$ cat config.mk
export PLATFORM = asap7
export DESIGN_NAME = butterfly_datapath
export DESIGN_NICKNAME = d
export VERILOG_FILES = /design/src/rtl/butterfly_datapath.sv
export SDC_FILE = /design/constraint.sdc
export NUM_CORES = 1
export LEC_CHECK = 0
export BUFFER_PORTS_ARGS = -buffer_cell BUFx2_ASAP7_75t_R
export CORE_MARGIN = 2.5
export CORE_UTILIZATION = 50
export CORNER = TC
export CTS_CLUSTER_DIAMETER = 5
export CTS_CLUSTER_SIZE = 10
export DETAILED_ROUTE_END_ITERATION = 10
export GPL_ROUTABILITY_DRIVEN = 1
export HOLD_SLACK_MARGIN = 6.0
export PLACE_DENSITY = 0.68
export SLEW_MARGIN = 30
export SYNTH_ARGS = -nofsm -noshare
export SYNTH_HDL_FRONTEND = slang
export SYNTH_SLANG_ARGS = --single-unit
$ cat constraint.sdc
# times in ps, capacitances in fF
create_clock -name Clock -period 1060 [get_ports Clock]
set_input_delay 106 -clock Clock [delete_from_list [all_inputs] [get_ports Clock]]
set_output_delay 106 -clock Clock [all_outputs]
set_load 1 [all_outputs]
$ cat src/rtl/butterfly_datapath.sv
// ============================================================================
//  Module   : butterfly_datapath
//  Brief    : Radix-2 DIT butterfly; serial operand capture, rounded and
//             saturated X = (A + W*B)/2, Y = (A - W*B)/2, serial result drain.
//  Revision : 1.0  initial release
// ============================================================================
`default_nettype none

module butterfly_datapath #(
    parameter int DW    = 8,
    parameter int WFRAC = 6
) (
    input  logic          Clock,
    input  logic          Reset,
    input  logic [DW-1:0] dataIn,
    input  logic          load,
    input  logic          compute,
    output logic          full,
    output logic          busy,
    output logic [DW-1:0] dataOut,
    output logic          outValid,
    output logic          outLast
);

    localparam int c_PW = 2*DW + 1;          // full-precision complex product
    localparam int c_SW = c_PW + 1 - WFRAC;  // rounded twiddle product / sums
    localparam logic [c_PW:0]          c_RND = (c_PW+1)'(2**(WFRAC-1));
    localparam logic signed [c_SW-1:0] c_MAX = {{(c_SW-DW+1){1'b0}}, {(DW-1){1'b1}}};
    localparam logic signed [c_SW-1:0] c_MIN = {{(c_SW-DW+1){1'b1}}, {(DW-1){1'b0}}};
    localparam logic [2:0]             c_NOPS = 3'd6;

    typedef enum logic [1:0] {
        S_IDLE = 2'd0,
        S_MULT = 2'd1,
        S_ADD  = 2'd2,
        S_OUT  = 2'd3
    } state_t;

    state_t                  r_state;
    logic [2:0]              r_ldcnt;
    logic [1:0]              r_ocnt;
    logic signed [DW-1:0]    r_op [0:5];
    logic signed [c_PW-1:0]  r_pr;
    logic signed [c_PW-1:0]  r_pi;
    logic signed [DW-1:0]    r_xre, r_xim, r_yre, r_yim;
    logic                    r_full, r_busy, r_valid, r_last;
    logic [DW-1:0]           r_dout;

    logic signed [c_PW-1:0]  w_pr, w_pi;
    logic [c_PW:0]           w_prnd, w_pirnd;
    logic signed [c_SW-1:0]  w_tr, w_ti;
    logic signed [c_SW-1:0]  w_sxr, w_sxi, w_syr, w_syi;

    function automatic logic signed [c_PW-1:0] ext_p(input logic signed [DW-1:0] v);
        return {{(c_PW-DW){v[DW-1]}}, v};
    endfunction

    function automatic logic signed [c_SW-1:0] ext_s(input logic signed [DW-1:0] v);
        return {{(c_SW-DW){v[DW-1]}}, v};
    endfunction

    // Floor halving followed by clamp to the DW-bit signed range.
    function automatic logic signed [DW-1:0] sat_half(input logic signed [c_SW-1:0] s);
        logic signed [c_SW-1:0] h;
        h = s >>> 1;
        if (h > c_MAX)      return c_MAX[DW-1:0];
        else if (h < c_MIN) return c_MIN[DW-1:0];
        else                return h[DW-1:0];
    endfunction

    // Slots: 0 A_re, 1 A_im, 2 B_re, 3 B_im, 4 W_re, 5 W_im.
    assign w_pr = ext_p(r_op[2]) * ext_p(r_op[4]) - ext_p(r_op[3]) * ext_p(r_op[5]);
    assign w_pi = ext_p(r_op[2]) * ext_p(r_op[5]) + ext_p(r_op[3]) * ext_p(r_op[4]);

    // Round half up: add half an LSB, then the slice is the arithmetic shift.
    assign w_prnd = {r_pr[c_PW-1], r_pr} + c_RND;
    assign w_pirnd = {r_pi[c_PW-1], r_pi} + c_RND;
    assign w_tr = w_prnd[c_PW:WFRAC];
    assign w_ti = w_pirnd[c_PW:WFRAC];

    assign w_sxr = ext_s(r_op[0]) + w_tr;
    assign w_syr = ext_s(r_op[0]) - w_tr;
    assign w_sxi = ext_s(r_op[1]) + w_ti;
    assign w_syi = ext_s(r_op[1]) - w_ti;

    always_ff @(posedge Clock) begin
        if (Reset) begin
            r_state <= S_IDLE;
            r_ldcnt <= '0;
            r_ocnt  <= '0;
            for (int i = 0; i < 6; i++) r_op[i] <= '0;
            r_pr    <= '0;
            r_pi    <= '0;
            r_xre   <= '0;
            r_xim   <= '0;
            r_yre   <= '0;
            r_yim   <= '0;
            r_full  <= 1'b0;
            r_busy  <= 1'b0;
            r_dout  <= '0;
            r_valid <= 1'b0;
            r_last  <= 1'b0;
        end else begin
            r_dout  <= '0;
            r_valid <= 1'b0;
            r_last  <= 1'b0;
            case (r_state)
                S_IDLE: begin
                    // A load and compute cannot both be accepted: load needs !full.
                    if (load && (r_ldcnt < c_NOPS)) begin
                        r_op[r_ldcnt] <= dataIn;
                        r_ldcnt       <= r_ldcnt + 3'd1;
                        r_full        <= (r_ldcnt == c_NOPS - 3'd1);
                    end else if (compute && r_full) begin
                        r_state <= S_MULT;
                        r_busy  <= 1'b1;
                    end
                end
                S_MULT: begin
                    r_pr    <= w_pr;
                    r_pi    <= w_pi;
                    r_state <= S_ADD;
                end
                S_ADD: begin
                    r_xre   <= sat_half(w_sxr);
                    r_xim   <= sat_half(w_sxi);
                    r_yre   <= sat_half(w_syr);
                    r_yim   <= sat_half(w_syi);
                    r_ocnt  <= '0;
                    r_state <= S_OUT;
                end
                S_OUT: begin
                    r_valid <= 1'b1;
                    r_last  <= (r_ocnt == 2'd3);
                    case (r_ocnt)
                        2'd0:    r_dout <= r_xre;
                        2'd1:    r_dout <= r_xim;
                        2'd2:    r_dout <= r_yre;
                        default: r_dout <= r_yim;
                    endcase
                    r_ocnt <= r_ocnt + 2'd1;
                    if (r_ocnt == 2'd3) begin
                        r_state <= S_IDLE;
                        r_ldcnt <= '0;
                        r_full  <= 1'b0;
                        r_busy  <= 1'b0;
                    end
                end
                default: r_state <= S_IDLE;
            endcase
        end
    end

    assign full     = r_full;
    assign busy     = r_busy;
    assign dataOut  = r_dout;
    assign outValid = r_valid;
    assign outLast  = r_last;

endmodule

`default_nettype wire

# ---- Word level (Yosys, flattened, before mapping)
# Memories as Yosys holds them, arrays and structs flattened.
# Index checks and enable logic that the tools add are counted.
dict set report classes {
  eq_ne 11
  reduce_logical 11
  addsub 10
  bitwise_logic 1
  muxes 33
  mul 4
  order_cmp 9
}
# cell count
set op_table {}
lappend op_table {{$mux 8} 9}
lappend op_table {{$mul 8x8->16} 4}
lappend op_table {{$gt 11x8->1 const B} 4}
lappend op_table {{$lt 11x8->1 const B} 4}
lappend op_table {{$add 17x7->18 const B} 2}
lappend op_table {{$add 8x12->12} 2}
lappend op_table {{$pmux 8 s3} 1}
lappend op_table {{$sub 8x12->12} 2}
lappend op_table {{$add 16x16->17} 1}
lappend op_table {{$sub 16x16->17} 1}
lappend op_table {{$mux 1} 12}
lappend op_table {{$mux 3} 3}
lappend op_table {{$eq 2x2->1 const B} 4}
lappend op_table {{$ne 2x2->1 const B} 4}
lappend op_table {{$pmux 2 s4} 1}
lappend op_table {{$reduce_or 8->1} 1}
lappend op_table {{$mux 2} 3}
lappend op_table {{$pmux 3 s2} 1}
lappend op_table {{$reduce_and 3->1} 2}
lappend op_table {{$eq 2x1->1 const B} 2}
lappend op_table {{$logic_not 2->1} 2}
lappend op_table {{$pmux 1 s2} 2}
lappend op_table {{$pmux 2 s2} 1}
lappend op_table {{$reduce_and 4->1} 1}
lappend op_table {{other kinds (8)} 10}
dict set report word_totals {
  ram_bits 48
  memories 1
  inputBits 12
  word_cells 94
  ff_bits 85
}
# name words width rd rd_clocked_by_memory_dff wr line
set memory_table {}
lappend memory_table {r_op 6 8 6 0 6 42} ;# logic signed [DW-1:0] r_op [0:5];

# ---- Logic depth before layout (Yosys ltp)
# Gate-level depths: netlist of the first run.
dict set report logic_depth {
  ltp_word 8
  mapped_depth 26
  ltp_nobuf 23
}

# ---- Least setup slack after synthesis of the first run
# Ideal clock, no wire load.
dict set report synth_timing {
  path_type {flip-flop to flip-flop}
  from {memory r_op[5][1]}
  to {register r_pr[15]}
  path_stages_with_launch 26
  n_path_buf 3
  t_required_ps 1039.4
  path_slack_ps 166.2
  t_arrival_ps 873.2
  setup_ps 20.6
  cell_sequence {DFFHQNx1 -> BUFx2 -> BUFx2 -> BUFx2 -> OR2x2 -> FAx1 -> FAx1 -> XOR2x2 -> FAx1 -> INVx1 -> FAx1 -> INVx1 -> FAx1 -> INVx1 -> FAx1 -> INVx1 -> FAx1 -> MAJx2 -> OA221x2 -> OA22x2 -> MAJx2 -> MAJx2 -> MAJx2 -> MAJx2 -> XNOR2x2 -> AOI21x1}
}
# element line
set synth_rtl {}
lappend synth_rtl {{from (decl)} 42}
lappend synth_rtl {{to (signal assigned)} 120} ;# r_pr <= w_pr;
lappend synth_rtl {{to (decl)} 43} ;# logic signed [c_PW-1:0] r_pr;

==> results.py, run 1 <==
metrics = {
    "clock_network": {
        "root_buffer": "BUFx8",
        "cts_hold_buf": 0,
        "cts_buffers": 17,
        "insertion_delay_ps": 89,
        "cts_tree": "done",
        "cts_post_setup_buffers_inserted": 0,
        "cts_resized": 0,
        "clk_pin_slew_ps": 17,
        "cts.sinks": 123,
        "clk_path_buf_depth": 2,
        "cts_htree_levels": 4,
    },
    "synth": {
        "ys_seq_area_share_pct": 14.4,
        "netlist_area_um2": 249,
        "ys_warn_count": 1,
        "synth_area_per_cell_um2": 0.116,
        "netlist_top_cells_area": "FAx1 21%, DFFHQNx1 14%, INVx1 8.5%, XNOR2x2 8.0%, NOR2x1 7.1%",
        "syn_inst": 2148,
        "yosysUniqueCellTypes": 46,
        "ys_ff_latch": 123,
        "synth_top_area_share_pct": 21.1,
        "synth.largest_area_cell": "FAx1",
        "syn-num-nets": 2417,
        "async_reset_ff_share_pct": 0,
        "synthFlopType": "DFFHQNx1",
    },
    "timing": {
        "worst_slack_ps": 129,
        "timing.setup.tns_ps": 0,
        "worstMarginPinSlew_ps": 212,
        "finalHoldViolCount": 0,
        "finalSetupViolCount": 0,
        "fin_crit_sh_pct": 87.8,
        "timing.final.max_slew_violations": 0,
        "fin_skew_ps": 17.4,
        "fmax_mhz": 1070,
        "rsz0062_at_grt": "false",
        "max_slew_margin_pct": 33.8,
        "period_needed_ps": 931,
    },
    "finish": {
        "nets": 2366,
        "final_common_cell": "INVx1",
        "final_cell_mix": "485 x INVx1, 257 x FAx1, 201 x NOR2x1",
        "area_delta_synth_final_pct": 3.79,
        "antenna_cells": 0,
        "final_util_pct": 53.1,
        "n_fill_cell": 2500,
        "stdcell_count": 2272,
        "drive_gt1_share_pct": 30.4,
    },
    "critical_path": {
        "cp-endpoint": "r_pi[14]",
        "critPathSlowestCell": "FAx1",
        "reg2reg_slack_ps": 129,
        "ff2ff_path_depth": 22,
        "crit_path_end_kind": "register",
        "r2r_start": "r_op[2][1]",
        "regToRegEndpoint": "r_pi[14]",
        "max_stage_delay_ps": 128,
        "worstPathMaxFanout": 14,
        "path_class": "register to register",
        "crit_start": "r_op[2][1]",
        "cp_cell_sequence": "BUFx3, NOR2x1, FAx1, INVx1, FAx1, INVx1, FAx1, INVx1, FAx1, INVx1, FAx1, INVx1, FAx1, MAJx2, OA221x2, OA22x2, AO221x1, AND2x2, MAJx2, MAJx2, XNOR2x2, OA211x2",
        "startpoint_type": "register",
        "cp_common_cell": "FAx1",
        "cp.arrival_ps": 994,
        "worst-endpoint-required_ps": 1123,
    },
    "floorplan": {
        "ioPinCount": 24,
        "fp.dieH_um": 27.3,
        "dieArea_um2": 746,
        "row_count": 81,
        "core_region_area_um2": 487,
        "die_w_um": 27.3,
        "start_util_pct": 51.2,
    },
    "hold_path": {
        "hp-start": "dataIn[7]",
        "worstHoldPathType": "input pin to register",
    },
    "drt": {
        "drt-total-wl_mm": 5.18,
        "drtAntennaViolNets": 0,
        "route.detailed.drc": 0,
        "num_vias": 16700,
        "avgViaCountPerCell": 7.37,
        "drtPass1Iterations": 4,
        "detail_route.wl_per_cell_um": 2.28,
        "drt_iter0_drc": 364,
    },
    "placement": {
        "gp_congestion": 0.588,
        "dpl.hpwl_mm": 4.13,
        "post-place-cells": 2240,
        "port_buffers": 23,
        "dp_worst_setup_slack_ps": 136,
    },
    "global_route": {
        "grt_pass1_wl_mm": 8.26,
        "m3_usage_pct": 19.0,
        "grt_max_degree": 78,
        "grt-ovfl-total": 0,
        "use_m2_pct": 19.1,
        "busiest_layer": "M2",
        "grtUsagem4_pct": 1.99,
        "grt_use_total_pct": 8.55,
        "grt_pass1_vias": 15900,
    },
    "status": {
        "status": "finished, final reports clean",
    },
    "pwr": {
        "ir_drop_uv": 936,
        "powerDensity_nw_per_um2": 1610,
        "power_leakage_nw": 274,
        "p_total_w": 0.000416,
    },
    "run": {
        "drv_cap": 0,
    },
}
area by class of cell:
| class | count | area, µm² | share of cell area (%) |
|---|---|---|---|
| sequential | 123 | 35.9 | 13.9 |
| inverter | 487 | 21.3 | 8.26 |
| multi-input combinational | 1413 | 182 | 70.6 |
| clock buffer | 21 | 6.74 | 2.61 |
| clock inverter | 11 | 2.58 | 0.998 |
| tap | 162 | 4.72 | 1.83 |
| timing repair buffer | 55 | 4.77 | 1.84 |
cells in the mapped netlist, drive strengths merged, types with 10 or more instances:
master,instances
AO21,80
XNOR2,126
NAND2,65
OR3,72
AOI21,26
OAI21,33
FA,257
AO221,10
OA211,66
INV,487
OA21,52
OR4,30
XOR2,64
OR2,95
DFFHQN,123
AND3,28
AND2,66
BUF,125
NOR2,202
MAJ,54
AO32,14
metrics by stage:
stage               area (µm²)  hold WS (ps)
floorplan                  249          57.7
global placement           249          63.7
detailed placement         249          62.7
CTS                        258          58.4
global route               258          57.8
finish                     258          56.8
logic make-up after synthesis:
family / count (synthesis) / synth area share (%)
AO/OA/AOI/OAI: 324 / 15.2
buffers and inverters: 612 / 12.3
adder cells (fa/ha/maj): 311 / 23.9
XOR/XNOR: 190 / 12.2
AND/OR/NAND/NOR: 588 / 21.9
flip-flops: 123 / 14.4
power breakdown:
group          switching (W)  internal, W
logic              0.0000224    0.0000197
registers         0.00000473     0.000141
clock network      0.0000830     0.000145
total               0.000110     0.000306
routing by layer:
| layer | wire (µm) | vias up |
|---|---|---|
| M1 | - | 5999 |
| M2 | 1790 | 9721 |
| M3 | 2810 | 954 |
| M4 | 527 | 61 |
| M5 | 52 | 2 |
| M6 | 0 | 2 |
| M7 | 2 | - |
critical path: cells and delay by family (launching register included):
kind	cells	cell delay, ps
AOI/OAI and AO/OA	4	119
adders and majority gates	9	456
DFF	1	97
and+or+nand+nor	2	52
buffers and inverters	6	147
xor gates and xnor gates	1	30
how the worst min path moves through the flow:
stage	slack (ps)	depth (start not counted)	to
final	57	2	r_op[0][7]
after global routing	58	2	r_op[0][7]
after CTS	58	2	r_op[1][7]
after detailed placement	63	1	r_yre[0]
after global placement	64	1	r_yre[0]
after floorplan	58	1	r_yre[0]
state kept, by name, summed over array words and instances (netlist names):
signal,count
r_op,48
r_pi,12
r_pr,12
dataOut,8
r_xim,8
r_xre,8
r_yim,8
r_yre,8
r_ldcnt,3
r_ocnt,2
r_state,2
busy,1
full,1
outLast,1
outValid,1
No activity file was read; power rests on OpenSTA's default activity.
==> run 2: changes to the inputs <==
--- a/config.mk
+++ b/config.mk
@@ -6,15 +6,16 @@
 export NUM_CORES = 1
 export LEC_CHECK = 0
 export BUFFER_PORTS_ARGS = -buffer_cell BUFx2_ASAP7_75t_R
+export CORE_ASPECT_RATIO = 1.2
 export CORE_MARGIN = 2.5
-export CORE_UTILIZATION = 50
+export CORE_UTILIZATION = 65
 export CORNER = TC
-export CTS_CLUSTER_DIAMETER = 5
+export CTS_CLUSTER_DIAMETER = 8
 export CTS_CLUSTER_SIZE = 10
 export DETAILED_ROUTE_END_ITERATION = 10
 export GPL_ROUTABILITY_DRIVEN = 1
 export HOLD_SLACK_MARGIN = 6.0
-export PLACE_DENSITY = 0.68
+export PLACE_DENSITY = 0.84
 export SLEW_MARGIN = 30
 export SYNTH_ARGS = -nofsm -noshare
 export SYNTH_HDL_FRONTEND = slang
==> run 2 against run 1 <==
Effect of this change: total power decreased by 13%; utilization increased by 15 points; clock skew decreased by 11 ps; global-route usage increased by 1.3 points; critical endpoint unchanged; highest routed layer unchanged.
==> results.py, run 2 (synthesis results as in run 1) <==
metrics = {
    "status": {
        "status": "finished, final reports clean",
    },
    "timing": {
        "timing.final.max_slew_violations": 0,
        "finalSetupViolCount": 0,
        "worstMarginPinSlew_ps": 195,
        "fmax_mhz": 1060,
        "fin_skew_ps": 6.31,
        "timing.setup.tns_ps": 0,
        "period_needed_ps": 946,
        "rsz0062_at_grt": "false",
        "max_slew_margin_pct": 39.2,
        "fin_crit_sh_pct": 89.3,
        "worst_slack_ps": 114,
        "finalHoldViolCount": 0,
    },
    "critical_path": {
        "cp_common_cell": "FAx1",
        "regToRegEndpoint": "r_pi[14]",
        "reg2reg_slack_ps": 114,
        "crit_start": "r_op[5][2]",
        "cp.arrival_ps": 1018,
        "critPathBufInv": 6,
        "path_class": "register to register",
        "startpoint_type": "register",
        "crit_family": "adder cells",
        "r2r_start": "r_op[5][2]",
        "cp_cell_sequence": "BUFx3, NOR2x1, FAx1, INVx1, FAx1, INVx1, FAx1, INVx1, FAx1, INVx1, FAx1, INVx1, FAx1, MAJx2, OA221x2, OA22x2, AO221x1, AND2x2, MAJx2, MAJx2, XNOR2x2, OA211x2",
        "crit_path_end_kind": "register",
        "worst-endpoint-required_ps": 1131,
        "ff2ff_path_depth": 22,
        "max_stage_delay_ps": 129,
        "worstPathMaxFanout": 16,
        "critPathSlowestCell": "FAx1",
    },
    "placement": {
        "port_buffers": 23,
        "gp_congestion": 0.626,
        "dp_worst_setup_slack_ps": 117,
        "dpl.hpwl_mm": 4.01,
    },
    "hold_path": {
        "worstHoldPathType": "input pin to register",
        "hp-start": "dataIn[0]",
        "whs_endpoint": "r_op[0][0]",
        "holdPathStages": 2,
    },
    "clock_network": {
        "root_buffer": "BUFx4",
        "cts_buffers": 17,
        "cts.sinks": 123,
        "insertion_delay_ps": 86,
        "cts_tree": "done",
        "cts_htree_levels": 4,
        "cts_hold_buf": 0,
        "cts_resized": 0,
        "cts_post_setup_buffers_inserted": 0,
        "clk_path_buf_depth": 2,
        "clk_pin_slew_ps": 16,
    },
    "pwr": {
        "ir_drop_uv": 934,
        "powerDensity_nw_per_um2": 1430,
        "power_leakage_nw": 271,
    },
    "global_route": {
        "grt-ovfl-total": 0,
        "grt_pass1_vias": 16300,
        "grt_max_degree": 41,
        "grt_pass1_wl_mm": 7.96,
        "grt_use_total_pct": 9.90,
    },
    "finish": {
        "n_fill_cell": 1834,
        "antenna_cells": 0,
        "regMostFlops": "r_op",
        "final_cell_mix": "485 x INVx1, 257 x FAx1, 201 x NOR2x1",
        "final_util_pct": 68.0,
        "largest_reg_flops": 48,
        "nets": 2368,
        "area_delta_synth_final_pct": 2.50,
        "drive_gt1_share_pct": 30.5,
        "final_common_cell": "INVx1",
        "largestRegisters": "r_op (48), r_pi (12), r_pr (12)",
    },
    "drt": {
        "wl_m2_mm": 1.47,
        "route.detailed.drc": 0,
        "routed-wl-m3_mm": 2.76,
        "wl_m4_um": 523,
        "avgViaCountPerCell": 7.38,
        "drtAntennaViolNets": 0,
        "num_vias": 16700,
        "drtPass1Iterations": 4,
        "drt-total-wl_mm": 4.93,
        "drt_iter0_drc": 545,
        "detail_route.wl_per_cell_um": 2.17,
    },
    "floorplan": {
        "die_w_um": 22.9,
        "ioPinCount": 24,
        "start_util_pct": 66.4,
        "dieArea_um2": 605,
        "row_count": 78,
        "core_region_area_um2": 375,
        "fp.dieH_um": 26.4,
    },
    "run": {
        "drv_cap": 0,
    },
}
## run 2: routing by layer
layer	GRT usage, %	vias up	part of all wire (%)
M1	-	5994	-
M2	20.1	9520	30
M3	23.0	1096	56
M4	1.86	118	11
M5	2.57	2	3.5
M6	0	2	0
M7	0	-	0.061
## run 2: layout make-up
| class | count | area, µm² | share of cell area (%) |
|---|---|---|---|
| multi-input cells | 1413 | 182 | 71.5 |
| flip-flops and latches | 123 | 35.9 | 14.1 |
| inverters | 487 | 21.3 | 8.36 |
| clock buffers | 24 | 5.41 | 2.12 |
| repair buffers | 57 | 4.88 | 1.91 |
| well taps | 156 | 4.55 | 1.78 |
| clock inverters | 8 | 0.744 | 0.291 |
## run 2: power by group
group | total (W) | leakage [nW] | internal [W] | switching, W
logic | 0.0000426 | 235 | 0.0000198 | 0.0000226
clock network | 0.000176 | 9.13 | 0.000112 | 0.0000643
registers | 0.000145 | 27.0 | 0.000141 | 0.00000431
total | 0.000364 | 271 | 0.000272 | 0.0000912
## run 2: worst max-delay path by stage
stage / cells after the start / endpoint / slack (ps)
3_3_place_gp: 22 / r_pi[14] / 132
3_5_place_dp: 22 / r_pi[14] / 117
5_1_grt: 22 / r_pi[14] / 78
6_report: 22 / r_pi[14] / 114
2_1_floorplan: 25 / r_pr[15] / 166
4_1_cts: 22 / r_pi[14] / 118
## run 2: per-stage QoR
| step | total power [W] | std cells | hold slack (ps) | area, µm² |
|---|---|---|---|---|
| 6_report | 0.000364 | 2268 | 55.1 | 255 |
| 5_1_grt | 0.000370 | 2268 | 52.6 | 255 |
| 4_1_cts | 0.000363 | 2266 | 52.5 | 255 |
| 3_5_place_dp | 0.000192 | 2234 | 63.3 | 249 |
| 3_3_place_gp | 0.000191 | 2234 | 62.6 | 249 |
| 2_1_floorplan | 0.000186 | 2148 | 57.7 | 249 |
==> run 3: changes to the inputs <==
--- a/config.mk
+++ b/config.mk
@@ -8,14 +8,13 @@
 export BUFFER_PORTS_ARGS = -buffer_cell BUFx2_ASAP7_75t_R
 export CORE_ASPECT_RATIO = 1.2
 export CORE_MARGIN = 2.5
-export CORE_UTILIZATION = 65
+export CORE_UTILIZATION = 27
 export CORNER = TC
 export CTS_CLUSTER_DIAMETER = 8
 export CTS_CLUSTER_SIZE = 10
 export DETAILED_ROUTE_END_ITERATION = 10
 export GPL_ROUTABILITY_DRIVEN = 1
 export HOLD_SLACK_MARGIN = 6.0
-export PLACE_DENSITY = 0.84
 export SLEW_MARGIN = 30
 export SYNTH_ARGS = -nofsm -noshare
 export SYNTH_HDL_FRONTEND = slang
==> run 3 against run 2 <==
Effect of this change: sequential cell count did not move; maximum frequency up 0.63%; critical path depth unchanged; worst hold slack improved by 6.3 ps; first-iteration DRC count is 23% lower; combinational power up 2%; critical path type unchanged.
==> results.py, run 3 (synthesis results as in run 1) <==
metrics = {
    "timing": {
        "whs_ps": 61.5,
        "rsz0062_at_grt": "false",
        "fin_crit_sh_pct": 88.7,
        "max_slew_margin_pct": 37.0,
        "worstMarginPinSlew_ps": 202,
        "period_needed_ps": 941,
        "fmax_mhz": 1060,
        "finalSetupViolCount": 0,
        "timing.setup.tns_ps": 0,
        "fin_skew_ps": 7.58,
        "timing.final.max_slew_violations": 0,
        "finalHoldViolCount": 0,
    },
    "drt": {
        "drtAntennaViolNets": 0,
        "num_vias": 16400,
        "avgViaCountPerCell": 6.77,
        "drt_iter0_drc": 419,
        "drtPass1Iterations": 4,
        "drt-total-wl_mm": 5.36,
        "route.detailed.drc": 0,
        "detail_route.wl_per_cell_um": 2.21,
    },
    "clock_network": {
        "insertion_delay_ps": 80,
        "cts_htree_levels": 4,
        "root_buffer": "BUFx8",
        "cts_post_setup_buffers_inserted": 0,
        "cts_resized": 0,
        "cts.sinks": 123,
        "cts_buffers": 17,
        "clk_path_buf_depth": 2,
        "cts_hold_buf": 0,
        "cts_tree": "done",
        "clk_pin_slew_ps": 13,
    },
    "critical_path": {
        "cp.arrival_ps": 1005,
        "startpoint_type": "register",
        "ff2ff_path_depth": 22,
        "crit_family": "adder cells",
        "cp_cell_sequence": "BUFx3, NOR2x1, FAx1, INVx1, FAx1, INVx1, FAx1, INVx1, FAx1, INVx1, FAx1, INVx1, FAx1, MAJx2, OA221x2, OA22x2, AO221x1, AND2x2, MAJx2, MAJx2, XNOR2x2, OA211x2",
        "worst-endpoint-required_ps": 1124,
        "critPathBufInv": 6,
        "crit_path_end_kind": "register",
        "path_class": "register to register",
        "cp_common_cell": "FAx1",
        "max_stage_delay_ps": 127,
        "critPathSlowestCell": "FAx1",
        "regToRegEndpoint": "r_pi[14]",
        "r2r_start": "r_op[5][2]",
        "reg2reg_slack_ps": 119,
        "worstPathMaxFanout": 15,
    },
    "finish": {
        "final_common_cell": "INVx1",
        "final_util_pct": 28.8,
        "final_cell_mix": "486 x INVx1, 257 x FAx1, 201 x NOR2x1",
        "largestRegisters": "r_op (48), r_pi (12), r_pr (12)",
        "antenna_cells": 0,
        "largest_reg_flops": 48,
        "n_fill_cell": 4196,
        "area_delta_synth_final_pct": 5.37,
        "regMostFlops": "r_op",
        "drive_gt1_share_pct": 30.6,
        "nets": 2375,
    },
    "pwr": {
        "intPower_w": 0.000320,
        "clkPwrFrac_pct": 54.7,
        "p_total_w": 0.000418,
        "p_sw_w": 0.0000984,
        "power_frac_seq_pct": 34.9,
        "powerDensity_nw_per_um2": 1590,
        "ir_drop_uv": 1240,
        "swShare_pct": 23.5,
        "power_leakage_nw": 276,
        "power_frac_comb_pct": 10.4,
    },
    "run": {
        "drv_cap": 0,
    },
    "floorplan": {
        "core_region_area_um2": 911,
        "ioPinCount": 24,
        "row_count": 122,
        "fp.dieH_um": 38.3,
        "start_util_pct": 27.3,
        "die_w_um": 32.7,
        "dieArea_um2": 1250,
    },
    "hold_path": {
        "worstHoldPathType": "register to register",
        "holdPathStages": 1,
        "hp-start": "r_yre[3]",
        "whs_endpoint": "r_yre[3]",
    },
    "global_route": {
        "grt_pass1_vias": 15300,
        "grt-ovfl-total": 0,
        "grt_max_degree": 42,
        "grt_use_total_pct": 5.18,
        "grt_pass1_wl_mm": 8.36,
    },
    "placement": {
        "port_buffers": 23,
        "dpl.hpwl_mm": 4.30,
        "gp_congestion": 0.567,
    },
    "status": {
        "status": "finished, final reports clean",
    },
}
## run 3: layout make-up
cell class | instances | area (µm²) | share of cell area [%]
clock buffers | 26 | 7.77 | 2.96
well taps | 306 | 8.92 | 3.40
clock inverters | 4 | 0.569 | 0.217
inverters | 487 | 21.3 | 8.13
flip-flops and latches | 123 | 35.9 | 13.7
repair buffers | 64 | 5.50 | 2.09
multi-input cells | 1413 | 182 | 69.5
## run 3: per-stage QoR
step	cell area, µm²	setup WS (ps)	std cells
after global routing	262	78.8	2423
after floorplan	249	166	2148
after CTS	262	125	2421
final	262	119	2423
after detailed placement	254	127	2391
after global placement	254	130	2391
## run 3: power by group through the flow
stage | logic [W] | clock network [W] | registers, W
global placement | 0.0000429 | 0 | 0.000150
floorplan | 0.0000389 | 0 | 0.000147
CTS | 0.0000430 | 0.000230 | 0.000147
finish | 0.0000433 | 0.000229 | 0.000146
detailed placement | 0.0000430 | 0 | 0.000150
global route | 0.0000455 | 0.000235 | 0.000146
## run 3: metal layers
layer  track usage (%)  routed length [µm]  vias to the layer above  share of wire (%)
M1                   -                   -                     6003                  -
M2                11.6                1990                     9686                 37
M3                11.5                2940                      680                 55
M4               0.891                 365                       42                6.8
M5               0.740                  65                        2                1.2
M6                   0                   0                        0                  0
M7                   0                   0                        -                  0
## run 3: how the worst max path moves through the flow
stage	from	end	slack, ps	cells past startpoint
2_1_floorplan	r_op[5][1]	r_pr[15]	166	25
3_3_place_gp	r_op[5][2]	r_pi[14]	130	22
3_5_place_dp	r_op[5][2]	r_pi[14]	127	22
4_1_cts	r_op[5][2]	r_pi[14]	125	22
5_1_grt	r_op[5][2]	r_pi[14]	79	22
6_report	r_op[5][2]	r_pi[14]	119	22
## run 3: worst reg2reg max path, delay by kind of cell (launching register included)
family	cells	stage delay [ps]
buf+inv	6	145
flops	1	120
simple gates	2	43
fa+ha+maj	9	469
xor+xnor	1	30
compound gates	4	117
